===== src/rtl/touch_if.sv =====
// Touch event bus: raw panel samples in, debounced/averaged tap events out.
interface touch_if;
   logic        raw_valid;
   logic        raw_pressed;
   logic [10:0] raw_x;
   logic [10:0] raw_y;
   logic [31:0] touch_data;
   logic        touch_valid;
   logic        touch_release;
   logic        touch_active;

   modport master (
      input  raw_valid, raw_pressed, raw_x, raw_y,
      output touch_data, touch_valid, touch_release, touch_active
   );

   modport slave (
      output raw_valid, raw_pressed, raw_x, raw_y,
      input  touch_data, touch_valid, touch_release, touch_active
   );
endinterface


===== src/rtl/touch_event_gen.sv =====
// Debounces touch press/release, averages 2^AVG_LOG2 in-range samples per press and
// publishes one packed tap event; touch_data returns to 0 after a debounced release.
module touch_event_gen #(
   parameter int X_MAX           = 1023,
   parameter int Y_MAX           = 599,
   parameter int DEBOUNCE_CYCLES = 50000,
   parameter int AVG_LOG2        = 2
) (
   input  logic     clk,
   input  logic     rst,
   touch_if.master  tif
);
   localparam int CW = (DEBOUNCE_CYCLES > 2) ? $clog2(DEBOUNCE_CYCLES) : 1;
   localparam int SW = 11 + AVG_LOG2;
   localparam int NW = AVG_LOG2 + 1;
   localparam logic [10:0]   XM     = 11'(X_MAX);
   localparam logic [10:0]   YM     = 11'(Y_MAX);
   localparam logic [CW-1:0] CNT_TC = CW'(DEBOUNCE_CYCLES - 1);
   localparam logic [NW-1:0] N_LAST = NW'((1 << AVG_LOG2) - 1);

   typedef enum logic [2:0] {IDLE, PRESS_DB, ACCUM, PRESSED, RELEASE_DB} state_t;

   state_t          state_q, state_d;
   logic [CW-1:0]   cnt_q;
   logic [SW-1:0]   sum_x_q, sum_y_q, sx_nx, sy_nx;
   logic [NW-1:0]   n_q;
   logic [31:0]     data_q;
   logic            valid_q, release_q;
   logic            in_rng, rel_s, prs_s, cnt_done, acc_hit;
   logic            active_c, publish, retire;

   // (0,0) is reserved as the release code, so it never counts as a touch
   assign prs_s    = tif.raw_valid & tif.raw_pressed;
   assign rel_s    = tif.raw_valid & ~tif.raw_pressed;
   assign in_rng   = prs_s & (tif.raw_x <= XM) & (tif.raw_y <= YM) &
                     ~((tif.raw_x == 11'd0) & (tif.raw_y == 11'd0));
   assign cnt_done = (cnt_q == CNT_TC);
   assign acc_hit  = in_rng & (n_q == N_LAST);
   assign sx_nx    = sum_x_q + SW'(tif.raw_x);
   assign sy_nx    = sum_y_q + SW'(tif.raw_y);

   always_ff @(posedge clk or posedge rst) begin
      if (rst) state_q <= IDLE;
      else     state_q <= state_d;
   end

   // raw samples take priority over a debounce terminal count in the same cycle
   always_comb begin
      state_d = state_q;
      unique case (state_q)
         IDLE:       if (in_rng) state_d = PRESS_DB;
         PRESS_DB:   if (rel_s) state_d = IDLE;
                     else if (cnt_done) state_d = ACCUM;
         ACCUM:      if (rel_s) state_d = IDLE;
                     else if (acc_hit) state_d = PRESSED;
         PRESSED:    if (rel_s) state_d = RELEASE_DB;
         RELEASE_DB: if (prs_s) state_d = PRESSED;
                     else if (cnt_done) state_d = IDLE;
         default:    state_d = IDLE;
      endcase
   end

   always_comb begin
      active_c = (state_q == PRESSED) || (state_q == RELEASE_DB);
      publish  = (state_q == ACCUM) && acc_hit;
      retire   = (state_q == RELEASE_DB) && !prs_s && cnt_done;
   end

   always_ff @(posedge clk or posedge rst) begin
      if (rst) begin
         cnt_q     <= '0;
         sum_x_q   <= '0;
         sum_y_q   <= '0;
         n_q       <= '0;
         data_q    <= '0;
         valid_q   <= 1'b0;
         release_q <= 1'b0;
      end else begin
         if ((state_q == PRESS_DB || state_q == RELEASE_DB) && state_d == state_q)
            cnt_q <= cnt_q + 1'b1;
         else
            cnt_q <= '0;

         // sums only live inside ACCUM; leaving it discards any partial average
         if (state_q != ACCUM) begin
            sum_x_q <= '0;
            sum_y_q <= '0;
            n_q     <= '0;
         end else if (in_rng) begin
            sum_x_q <= sx_nx;
            sum_y_q <= sy_nx;
            n_q     <= n_q + 1'b1;
         end

         if (publish)
            data_q <= {5'b0, sx_nx[SW-1:AVG_LOG2], 5'b0, sy_nx[SW-1:AVG_LOG2]};
         else if (retire)
            data_q <= 32'h0;

         valid_q   <= publish;
         release_q <= retire;
      end
   end

   assign tif.touch_data    = data_q;
   assign tif.touch_valid   = valid_q;
   assign tif.touch_release = release_q;
   assign tif.touch_active  = active_c;
endmodule


===== src/flat_wrapper.sv =====
// flat-port wrapper written by rule: the top's interface ports become plain ports
module touch_event_gen_flat 
#(
   parameter int X_MAX           = 1023,
   parameter int Y_MAX           = 599,
   parameter int DEBOUNCE_CYCLES = 50000,
   parameter int AVG_LOG2        = 2
)
  (clk, rst, tif_raw_valid, tif_raw_pressed, tif_raw_x, tif_raw_y, tif_touch_data, tif_touch_valid, tif_touch_release, tif_touch_active);
  touch_if tif_i ();
  input  logic clk;
  input  logic rst;
  input wire logic [$bits(tif_i.raw_valid)-1:0] tif_raw_valid;
  input wire logic [$bits(tif_i.raw_pressed)-1:0] tif_raw_pressed;
  input wire logic [$bits(tif_i.raw_x)-1:0] tif_raw_x;
  input wire logic [$bits(tif_i.raw_y)-1:0] tif_raw_y;
  output wire logic [$bits(tif_i.touch_data)-1:0] tif_touch_data;
  output wire logic [$bits(tif_i.touch_valid)-1:0] tif_touch_valid;
  output wire logic [$bits(tif_i.touch_release)-1:0] tif_touch_release;
  output wire logic [$bits(tif_i.touch_active)-1:0] tif_touch_active;
  assign tif_i.raw_valid = tif_raw_valid;
  assign tif_i.raw_pressed = tif_raw_pressed;
  assign tif_i.raw_x = tif_raw_x;
  assign tif_i.raw_y = tif_raw_y;
  assign tif_touch_data = tif_i.touch_data;
  assign tif_touch_valid = tif_i.touch_valid;
  assign tif_touch_release = tif_i.touch_release;
  assign tif_touch_active = tif_i.touch_active;
  touch_event_gen #(.X_MAX(X_MAX), .Y_MAX(Y_MAX), .DEBOUNCE_CYCLES(DEBOUNCE_CYCLES), .AVG_LOG2(AVG_LOG2)) u_core (.clk(clk), .rst(rst), .tif(tif_i));
endmodule

===== config.mk =====
export PLATFORM = asap7
export DESIGN_NAME = touch_event_gen_flat
export DESIGN_NICKNAME = d
export VERILOG_FILES = /design/src/rtl/touch_if.sv /design/src/rtl/touch_event_gen.sv /design/src/flat_wrapper.sv
export SDC_FILE = /design/constraint.sdc
export NUM_CORES = 1
export LEC_CHECK = 0
export BUFFER_PORTS_ARGS = -buffer_cell BUFx2_ASAP7_75t_R
export CAP_MARGIN = 10
export CORE_MARGIN = 1
export CORE_UTILIZATION = 35
export CORNER = BC
export DETAILED_ROUTE_END_ITERATION = 10
export SLEW_MARGIN = 20
export SYNTH_ARGS = -nofsm -noshare
export SYNTH_HDL_FRONTEND = slang
export SYNTH_SLANG_ARGS = --single-unit

===== constraint.sdc =====
# times in ps, capacitances in fF
create_clock -name clk -period 912 [get_ports clk]
set_clock_uncertainty 20 [all_clocks]
set_input_delay 228 -clock clk [delete_from_list [all_inputs] [get_ports clk]]
set_output_delay 228 -clock clk [all_outputs]
set_load 5 [all_outputs]

==> results.sh, run 1 <==
export IMPL_status="complete, no violations"
export IMPL_synth_top_flop_cell="DFFASRHQNx1"
export IMPL_fmax_ghz=1.92
export IMPL_final_util_pct=41.5
export IMPL_instances_no_fill=669
export IMPL_nets=599
export IMPL_crit_fanout=16
export IMPL_drc_errors=0
export IMPL_fin_crit_sh_pct=57.2
export IMPL_cts_resized=0
export IMPL_drt_pass1_iterations=3
export IMPL_gr_total_overflow=0
export IMPL_netlist_area_sq_um=65.0
export IMPL_async_flop_share_pct=100
export IMPL_drive_gt1_share_pct=30.6
export IMPL_io_pins=61
export IMPL_syn_inst=442
export IMPL_min_path_type="register to register"
export IMPL_cts_clk_slew_worst_paths_ps=19
export IMPL_cts_made_buffers=9
export IMPL_cts_path_max_buffers=2
export IMPL_via_per_inst=6.73
export IMPL_grt_pass1_vias=4115
export IMPL_die_height_um=15.6
export IMPL_slew_headroom_pct=43.2
export IMPL_start_util_pct=35.5
export IMPL_wl_per_cell_um=1.98
export IMPL_final_setup_tns_ps=0
export IMPL_critical_path_arrival_ps=546
export IMPL_diodes=0
export IMPL_crit_top_cell="OA31x2"
export IMPL_maxCapViolations=0
export IMPL_routed_wl_um=1320
export IMPL_cts_tree="built"
export IMPL_rows=50
export IMPL_dpl_cell_count=651
export IMPL_numClockSinks=72
export IMPL_cpMaxStageDelayCell="NAND2x2"
export IMPL_ys_seq_elements=72
export IMPL_io_buffers=50
export IMPL_crit_family="simple AND/OR/NAND/NOR gates"
export IMPL_cp_cell_sequence="BUFx2 > OR4x1 > OR5x1 > OA31x2 > AND3x1 > NAND2x2 > INVx4 > OA21x2 > OA31x2 > OA211x2"
export IMPL_setup_ws_ps=390
export IMPL_synth_cell_types=41
export IMPL_rsz0062_at_grt="false"
export IMPL_area_growth_pct=16.9
export IMPL_place_congestion=0.552
export IMPL_gr_max_usage_layer="M2"
export IMPL_ir_worst_vdd_mv=0.703
export IMPL_crit_path_end_kind="register"
export IMPL_post_cts_setup_buffers=0
export IMPL_p_per_area_mw_per_mm2=2490
export IMPL_clkLatencyLatePin_ps=49
export IMPL_postCtsHoldBufs=0
export IMPL_finalHoldViolCount=0
export IMPL_use_m2_pct=16.3
export IMPL_cts_htree_levels=3
export IMPL_gr_usage_m4_pct=1.75
export IMPL_crit_type="input pin to register"
export IMPL_critPathRequiredTime_ps=936
export IMPL_worst_slew_pin_slew_ps=182
export IMPL_worst_setup_path_start_kind="input pin"
export IMPL_vias=4505
export IMPL_crit_buf_inv=2
export IMPL_die_x_um=15.6
export IMPL_grtUsageTotal_pct=6.70
export IMPL_timing_hold_ws_ps=18.9
export IMPL_cts_root_buf="BUFx4"
export IMPL_final_max_slew_violation_count=0
export IMPL_dp_hpwl_um=987
export IMPL_grt_max_degree=73
export IMPL_synth_avg_cell_area_sq_um=0.147
export IMPL_drtIter0Drc=65
export IMPL_die_area_sq_um=244
export IMPL_yosys_warnings=1
export IMPL_cp_slowest_stage_delay_ps=55
export IMPL_postRouteAntennaNets=0
export IMPL_leakagePower_nw=41.1
export IMPL_grt_pass1_wl_um=2080
export IMPL_setup_viol=0
export IMPL_dp_slack_ps=345
export IMPL_yosysSeqAreaShare_pct=42.0
export IMPL_use_m3_pct=12.3
export IMPL_fin_crit_ps=522
export IMPL_coreArea_sq_um=183
==> placed cells by master, fill, tap and decap left out, types with 4 or more instances in the layout <==
cell type,count
INVx1,69
BUFx4,9
DFFASRHQNx1,72
OA21x2,8
TIELOx1,10
AND3x1,27
AO32x1,5
AND2x4,6
OR5x1,4
NAND2x1,20
MAJx2,10
AO22x1,9
AO21x1,21
OR3x1,14
OAI22x1,26
AND2x2,14
OAI21x1,13
XOR2x2,13
XNOR2x2,20
NOR2x1,6
BUFx2,51
TIEHIx1,72
OR4x1,7
FAx1,9
AND3x2,4
OA211x2,10
OR2x2,11
==> registers in the layout, summed over array words and instances (netlist names) <==
name / flops
u_core.tif.touch_release: 1
u_core.sum_x_q: 13
u_core.state_q: 3
u_core.tif.touch_valid: 1
u_core.tif.touch_data: 22
u_core.cnt_q: 16
u_core.n_q: 3
u_core.sum_y_q: 13
==> power by group <==
part | switching, mW | internal (mW)
combinational | 0.0166 | 0.00937
sequential | 0.000586 | 0.0721
clock | 0.0478 | 0.0429
total | 0.0650 | 0.124
==> per-stage QoR <==
stage	cell area [sq um]	power, mW
finish	76.0	0.190
global route	76.0	0.196
CTS	75.3	0.190
detailed placement	73.3	0.0998
global placement	73.3	0.0996
floorplan	68.5	0.0950
==> cells in the mapped netlist, types with 4 or more instances <==
| library cell | count | area (sq um) |
|---|---|---|
| OA21x2 | 8 | 0.816 |
| OR2x2 | 11 | 0.962 |
| FAx1 | 9 | 1.84 |
| OAI21x1 | 13 | 1.52 |
| AND2x4 | 6 | 0.875 |
| NOR2x1 | 6 | 0.525 |
| AO21x1 | 21 | 1.84 |
| NAND2x1 | 20 | 1.75 |
| BUFx2 | 16 | 1.17 |
| OAI22x1 | 26 | 3.79 |
| OA211x2 | 10 | 1.17 |
| AND3x1 | 27 | 2.36 |
| INVx1 | 70 | 3.06 |
| DFFASRHQNx1 | 72 | 27.3 |
| XOR2x2 | 13 | 2.08 |
| MAJx2 | 10 | 1.31 |
| AO22x1 | 9 | 1.18 |
| AND3x2 | 4 | 0.408 |
| OR3x1 | 14 | 1.22 |
| XNOR2x2 | 20 | 3.21 |
| OR4x1 | 7 | 0.714 |
| AND2x2 | 14 | 1.22 |
| OR5x1 | 4 | 0.467 |
| AO32x1 | 5 | 0.583 |
==> metal layers <==
layer,vias up,wire length (um)
M3,230,619
M4,42,110
M5,0,49
M1,1638,-
M2,2595,544
M6,0,0
M7,-,0
==> layout make-up <==
class | count | area (sq um)
flip-flops and latches | 72 | 27.3
repair buffers | 52 | 4.29
tie cells | 82 | 3.59
fillers | 912 | 107
clock buffers | 12 | 1.46
multi-input cells | 275 | 32.6
well taps | 100 | 2.92
clock inverters | 4 | 0.598
inverters | 72 | 3.22
==> path summary, 6_finish.rpt <==
check                           cells after the start                        to                      from  slack [ps]
worst max-delay path                               10           u_core.cnt_q[9]              tif_raw_y[0]         390
worst min-delay path                                1  u_core.tif.touch_data[7]  u_core.tif.touch_data[7]          19
worst max register to register                      8           u_core.cnt_q[9]         u_core.state_q[1]         533
worst min register to register                      1  u_core.tif.touch_data[7]  u_core.tif.touch_data[7]          19
max in group asynchronous                           3         u_core.state_q[1]                       rst         648
min in group asynchronous                           2           u_core.cnt_q[2]                       rst         168
==> kinds of logic (layout without fill, tap and decap cells) <==
logic type,Yosys count,count (layout),share of synthesized area [%]
AND/OR/NAND/NOR,119,119,17.4
AO/OA/AOI/OAI,104,104,19.9
buffers and inverters,93,140,7.67
flip-flops,72,72,42.0
XOR/XNOR,33,33,8.14
adder cells (fa/ha/maj),19,19,4.85
other,2,82,0.135
Note: power is estimated with default switching activity, not from simulation.
==> run 2: changes to the inputs <==
--- a/config.mk
+++ b/config.mk
@@ -5,6 +5,7 @@
 export SDC_FILE = /design/constraint.sdc
 export NUM_CORES = 1
 export LEC_CHECK = 0
+export ABC_AREA = 1
 export BUFFER_PORTS_ARGS = -buffer_cell BUFx2_ASAP7_75t_R
 export CAP_MARGIN = 10
 export CORE_MARGIN = 1
==> constraint.sdc (replaced) <==
# times in ps, capacitances in fF
create_clock -name clk -period 504 [get_ports clk]
set_clock_uncertainty 20 [all_clocks]
set_input_delay 126 -clock clk [delete_from_list [all_inputs] [get_ports clk]]
set_output_delay 126 -clock clk [all_outputs]
set_load 5 [all_outputs]
==> results.sh, run 2 <==
export IMPL_rows=50
export IMPL_syn_inst=487
export IMPL_vias=4477
export IMPL_finalHoldViolCount=0
export IMPL_leakagePower_nw=36.7
export IMPL_synth_avg_cell_area_sq_um=0.135
export IMPL_r2r_start="u_core.sum_x_q[0]"
export IMPL_async_flop_share_pct=100
export IMPL_grt_max_degree=73
export IMPL_cts_path_max_buffers=2
export IMPL_synthTopCellsByCount="INVx1 (110), DFFASRHQNx1 (72), NOR2x1 (61)"
export IMPL_cts_made_buffers=9
export IMPL_netlist_area_sq_um=65.8
export IMPL_via_per_inst=6.26
export IMPL_postCtsHoldBufs=0
export IMPL_worst_slew_pin_slew_ps=134
export IMPL_hold_depth=1
export IMPL_cts_root_buf="BUFx4"
export IMPL_ys_seq_elements=72
export IMPL_io_buffers=50
export IMPL_dp_hpwl_um=967
export IMPL_min_path_type="register to register"
export IMPL_fin_crit_ps=367
export IMPL_regToRegSetupSlack_ps=179
export IMPL_multi_input_area_sq_um=31.7
export IMPL_coreArea_sq_um=184
export IMPL_drive_gt1_share_pct=20.2
export IMPL_cts_tree="built"
export IMPL_nets=646
export IMPL_slew_headroom_pct=58.1
export IMPL_crit_buf_inv=3
export IMPL_crit_path_end_kind="register"
export IMPL_critical_path_arrival_ps=380
export IMPL_post_cts_setup_buffers=0
export IMPL_postRouteAntennaNets=0
export IMPL_final_common_cell="INVx1"
export IMPL_ir_worst_vdd_mv=1.29
export IMPL_crit_type="input pin to register"
export IMPL_die_area_sq_um=247
export IMPL_drc_errors=0
export IMPL_yosys_top_cells_area="DFFASRHQNx1 (41%), NOR2x1 (8.1%), INVx1 (7.3%)"
export IMPL_final_setup_tns_ps=0
export IMPL_fillerInstances=963
export IMPL_numClockSinks=72
export IMPL_die_x_um=15.7
export IMPL_start_util_pct=35.7
export IMPL_min_delay_start="u_core.sum_y_q[11]"
export IMPL_rr_endpoint="u_core.tif.touch_data[26]"
export IMPL_yosys_warnings=1
export IMPL_cp_slowest_stage_delay_ps=26
export IMPL_status="complete, no violations"
export IMPL_final_max_slew_violation_count=0
export IMPL_r2r_worst_path_cells=15
export IMPL_synth_top_cell_by_area="DFFASRHQNx1"
export IMPL_place_congestion=0.582
export IMPL_area_growth_pct=15.9
export IMPL_final_util_pct=41.4
export IMPL_synth_top_flop_cell="DFFASRHQNx1"
export IMPL_grt_pass1_vias=4194
export IMPL_cts_htree_levels=3
export IMPL_grtUsageTotal_pct=6.64
export IMPL_gr_total_overflow=0
export IMPL_grt_pass1_wl_um=2060
export IMPL_worst_setup_path_start_kind="input pin"
export IMPL_largest_reg_flops=22
export IMPL_cpMaxStageDelayCell="AND3x1"
export IMPL_cts_clk_slew_worst_paths_ps=18
export IMPL_drtIter0Drc=66
export IMPL_wl_per_cell_um=1.81
export IMPL_final_cell_mix="INVx1 (109), DFFASRHQNx1 (72), TIEHIx1 (72), NOR2x1 (61), BUFx2 (53)"
export IMPL_routed_wl_um=1290
export IMPL_fmax_ghz=2.72
export IMPL_clkLatencyLatePin_ps=48
export IMPL_maxCapViolations=0
export IMPL_synth_top_area_share_pct=41.5
export IMPL_drt_pass1_iterations=4
export IMPL_crit_fanout=4
export IMPL_die_height_um=15.7
export IMPL_p_per_area_mw_per_mm2=3840
export IMPL_crit_family="compound AO/OA/AOI/OAI gates"
export IMPL_yosysMostFrequentCell="INVx1"
export IMPL_diodes=0
export IMPL_setup_viol=0
export IMPL_hold_end="u_core.sum_y_q[11]"
export IMPL_fin_crit_sh_pct=72.8
export IMPL_register_area_sq_um=27.3
export IMPL_io_pins=61
export IMPL_synth_cell_types=31
export IMPL_rsz0062_at_grt="false"
export IMPL_cp_cell_sequence="BUFx2 > NAND2x1 > FAx1 > INVx1 > AO21x1 > AOI22x1 > AND3x1 > OAI21x1 > AOI22x1 > FAx1 > NOR2x1 > INVx1 > AOI21x1 > OA21x2 > AO32x1"
export IMPL_cts_resized=0
export IMPL_yosysSeqAreaShare_pct=41.5
export IMPL_critPathRequiredTime_ps=517
## run 2: metrics by stage
step	power (mW)	instances	hold WS, ps	setup slack (ps)	area (sq um)
global route	0.304	715	19.7	131	76.3
detailed placement	0.164	698	18.6	92.4	74.3
finish	0.293	715	19.1	137	76.3
global placement	0.164	698	18.0	95.9	74.3
CTS	0.293	713	18.8	141	75.7
floorplan	0.156	567	16.9	121	69.3
## run 2: area by class of cell
class	instances	share of cell area (%)
clock buffer	12	1.49
tie	82	4.70
tap	100	3.82
inverter	112	6.48
clock inverter	3	0.306
sequential	72	35.8
multi-input combinational	280	41.6
timing repair buffer	54	5.85
## run 2: how the worst max path moves through the flow
stage / start / endpoint / slack, ps / cells after the start
after CTS: tif_raw_x[0] / u_core.tif.touch_data[26] / 141 / 15
final: tif_raw_x[0] / u_core.tif.touch_data[26] / 137 / 15
after floorplan: tif_raw_x[0] / u_core.tif.touch_data[26] / 121 / 14
after detailed placement: tif_raw_x[0] / u_core.tif.touch_data[26] / 92 / 15
after global placement: tif_raw_x[0] / u_core.tif.touch_data[26] / 96 / 15
after global routing: tif_raw_x[0] / u_core.tif.touch_data[26] / 131 / 15
## run 2: worst reg2reg max path: stages, from the launching register on
cell and delay (ps):
DFFASRHQNx1 40, INVx1 12, NAND2x1 12, FAx1 25, INVx1 17, AO21x1 22, AOI22x1 17, AND3x1 26
OAI21x1 12, AOI22x1 15, FAx1 23, NOR2x1 11, INVx1 13, AOI21x1 11, OA21x2 18, AO32x1 18
## run 2: logic make-up after synthesis
group	share of synthesized area, %
buf+inv	10.2
flops	41.5
xor+xnor	7.31
fa+ha+maj	2.79
compound gates	17.5
simple gates	20.6
other cells	0.133
## run 2: report_power, final
group	internal [mW]	total, mW	switching (mW)
combinational	0.0146	0.0457	0.0311
clock	0.0534	0.130	0.0767
sequential	0.117	0.117	0.000887
## run 2: metal layers
| metal | global-route usage [%] | vias up | wire length [um] |
|---|---|---|---|
| M7 | 0 | - | 0 |
| M6 | 0 | 0 | 0 |
| M5 | 1.92 | 0 | 50 |
| M4 | 2.24 | 50 | 105 |
| M3 | 13.7 | 239 | 647 |
| M2 | 14.5 | 2510 | 490 |
| M1 | - | 1678 | - |
==> run 3: changes to the inputs <==
==> constraint.sdc (replaced) <==
# times in ps, capacitances in fF
create_clock -name clk -period 310 [get_ports clk]
set_clock_uncertainty 20 [all_clocks]
set_input_delay 77.5 -clock clk [delete_from_list [all_inputs] [get_ports clk]]
set_output_delay 77.5 -clock clk [all_outputs]
set_load 5 [all_outputs]
==> results.sh, run 3 (synthesis gave the netlist of run 2 again) <==
export IMPL_io_pins=61
export IMPL_leakagePower_nw=40.6
export IMPL_r2r_worst_path_cells=15
export IMPL_finalInstanceArea_sq_um=79.2
export IMPL_cts_path_max_buffers=2
export IMPL_fmax_ghz=3.33
export IMPL_cts_htree_levels=3
export IMPL_switching_share_pct=32.9
export IMPL_grt_pass1_wl_um=2120
export IMPL_drc_errors=0
export IMPL_dp_slack_ps=-31.6
export IMPL_maxCapViolations=0
export IMPL_fin_crit_sh_pct=97.0
export IMPL_via_per_inst=6.08
export IMPL_cts_tree="built"
export IMPL_p_sw_mw=0.178
export IMPL_die_height_um=15.7
export IMPL_grtUsageTotal_pct=6.75
export IMPL_critical_path_arrival_ps=314
export IMPL_critPathRequiredTime_ps=324
export IMPL_setup_viol=0
export IMPL_crit_buf_inv=3
export IMPL_comb_power_share_pct=14.2
export IMPL_regToRegSetupSlack_ps=9
export IMPL_final_max_slew_violation_count=0
export IMPL_dr_wl_m4_um=103
export IMPL_hold_end="u_core.sum_y_q[11]"
export IMPL_crit_path_end_kind="register"
export IMPL_die_x_um=15.7
export IMPL_crit_type="register to register"
export IMPL_postRouteAntennaNets=0
export IMPL_wl_per_cell_um=1.77
export IMPL_drive_gt1_share_pct=24.1
export IMPL_start_util_pct=35.7
export IMPL_dpl_cell_count=726
export IMPL_cts_root_buf="BUFx4"
export IMPL_dp_hpwl_um=996
export IMPL_routed_wl_um=1310
export IMPL_final_common_cell="INVx1"
export IMPL_drt_m2_wl_um=496
export IMPL_drtIter0Drc=98
export IMPL_io_buffers=50
export IMPL_ir_worst_vdd_mv=2.92
export IMPL_cpMaxStageDelayCell="DFFASRHQNx1"
export IMPL_crit_family="compound AO/OA/AOI/OAI gates"
export IMPL_final_cell_mix="INVx1 (107), DFFASRHQNx1 (72), TIEHIx1 (72), NOR2x1 (61), BUFx2 (51)"
export IMPL_slew_headroom_pct=74.0
export IMPL_min_delay_start="u_core.sum_y_q[11]"
export IMPL_internal_power_mw=0.362
export IMPL_cp_slowest_stage_delay_ps=44
export IMPL_grt_max_degree=54
export IMPL_rows=50
export IMPL_clockPowerShare_pct=50.4
export IMPL_wl_m3_um=660
export IMPL_drt_pass1_iterations=4
export IMPL_cp_cell_sequence="INVx2 > NAND2x2 > FAx1 > INVx1 > AO21x1 > AOI22x1 > AND3x1 > OAI21x1 > AOI22x1 > FAx1 > NOR2x1 > INVx2 > AOI21x1 > OA21x2 > AO32x1"
export IMPL_instances_no_fill=742
export IMPL_coreArea_sq_um=184
export IMPL_hold_depth=1
export IMPL_fillerInstances=940
export IMPL_status="complete, no violations"
export IMPL_vias=4510
export IMPL_gr_total_overflow=0
export IMPL_finalHoldViolCount=0
export IMPL_rsz0062_at_grt="true"
export IMPL_rr_endpoint="u_core.tif.touch_data[26]"
export IMPL_setup_ws_ps=9.26
export IMPL_grt_pass1_vias=4359
export IMPL_area_growth_pct=20.3
export IMPL_crit_fanout=3
export IMPL_largest_reg_flops=22
export IMPL_p_per_area_mw_per_mm2=6820
export IMPL_diodes=0
export IMPL_fin_crit_ps=301
export IMPL_p_seq_share_pct=35.4
export IMPL_place_area_sq_um=77.2
export IMPL_numClockSinks=72
export IMPL_worst_slew_pin_slew_ps=83.1
export IMPL_cts_made_buffers=9
export IMPL_nets=673
export IMPL_clkLatencyLatePin_ps=47
export IMPL_postCtsHoldBufs=0
export IMPL_worst_setup_path_start_kind="register"
export IMPL_die_area_sq_um=247
export IMPL_min_path_type="register to register"
export IMPL_place_congestion=0.631
export IMPL_cts_clk_slew_worst_paths_ps=18
export IMPL_r2r_start="u_core.sum_x_q[0]"
==> run 3: cell count changes in the layout (fill, tap and decap cells not counted), sizes merged <==
cell	before	now
BUF	66	95
INV	115	113
==> run 3: worst max path at each step <==
stage / cells past startpoint / slack, ps / endpoint / from
4_1_cts: 15 / 4 / u_core.tif.touch_data[26] / u_core.sum_x_q[0]
2_1_floorplan: 14 / -19 / u_core.tif.touch_data[26] / tif_raw_x[0]
3_3_place_gp: 15 / -31 / u_core.tif.touch_data[8] / tif_raw_y[0]
3_5_place_dp: 15 / -32 / u_core.tif.touch_data[8] / tif_raw_y[0]
6_report: 15 / 9 / u_core.tif.touch_data[26] / u_core.sum_x_q[0]
5_1_grt: 15 / -2 / u_core.tif.touch_data[26] / u_core.sum_x_q[0]
==> run 3: stage by stage <==
stage	power, mW	TNS (ps)	util, %	hold slack (ps)
floorplan	0.253	-41.3	-	16.9
global placement	0.273	-292	41.8	18.1
detailed placement	0.273	-307	41.8	18.2
CTS	0.545	0	42.9	18.3
global route	0.560	-2.47	42.9	19.1
finish	0.540	0	42.9	18.5
==> run 3: cell type report <==
class | count | area, sq um | area share [%]
tie cells | 82 | 3.59 | 4.53
inverters | 112 | 4.97 | 6.28
flip-flops and latches | 72 | 27.3 | 34.5
clock inverters | 1 | 0.0875 | 0.110
repair buffers | 81 | 6.65 | 8.40
multi-input cells | 280 | 31.9 | 40.2
well taps | 100 | 2.92 | 3.68
clock buffers | 14 | 1.81 | 2.28
==> run 3: per-layer routing <==
layer | vias to the layer above | global-route usage [%] | part of all wire, %
M1 | 1733 | - | -
M2 | 2515 | 14.9 | 38
M3 | 207 | 13.9 | 50
M4 | 55 | 1.83 | 7.8
M5 | 0 | 2.32 | 4.0
M6 | 0 | 0 | 0
M7 | - | 0 | 0
==> run 3: what timing repair did <==
action | CTS | global route
resized for setup | 0 | 1
setup buffers | 0 | 1
endpoints found under the setup margin | 0 | 5
==> run 3: worst reg2reg max path, delay by kind of cell, from the launching register on <==
family                   cells  stage delay, ps
AO/OA/AOI/OAI                7             103
AND/OR/NAND/NOR              3              46
adder cells (fa/ha/maj)      2              42
flip-flops                   1              44
buffers and inverters        3              33
==> run 3: power groups by stage <==
stage / logic [mW] / registers, mW / clock network [mW]
2_1_floorplan: 0.0566 / 0.197 / 0
3_3_place_gp: 0.0759 / 0.197 / 0
5_1_grt: 0.0807 / 0.191 / 0.288
3_5_place_dp: 0.0760 / 0.197 / 0
6_report: 0.0765 / 0.191 / 0.272
4_1_cts: 0.0763 / 0.191 / 0.277
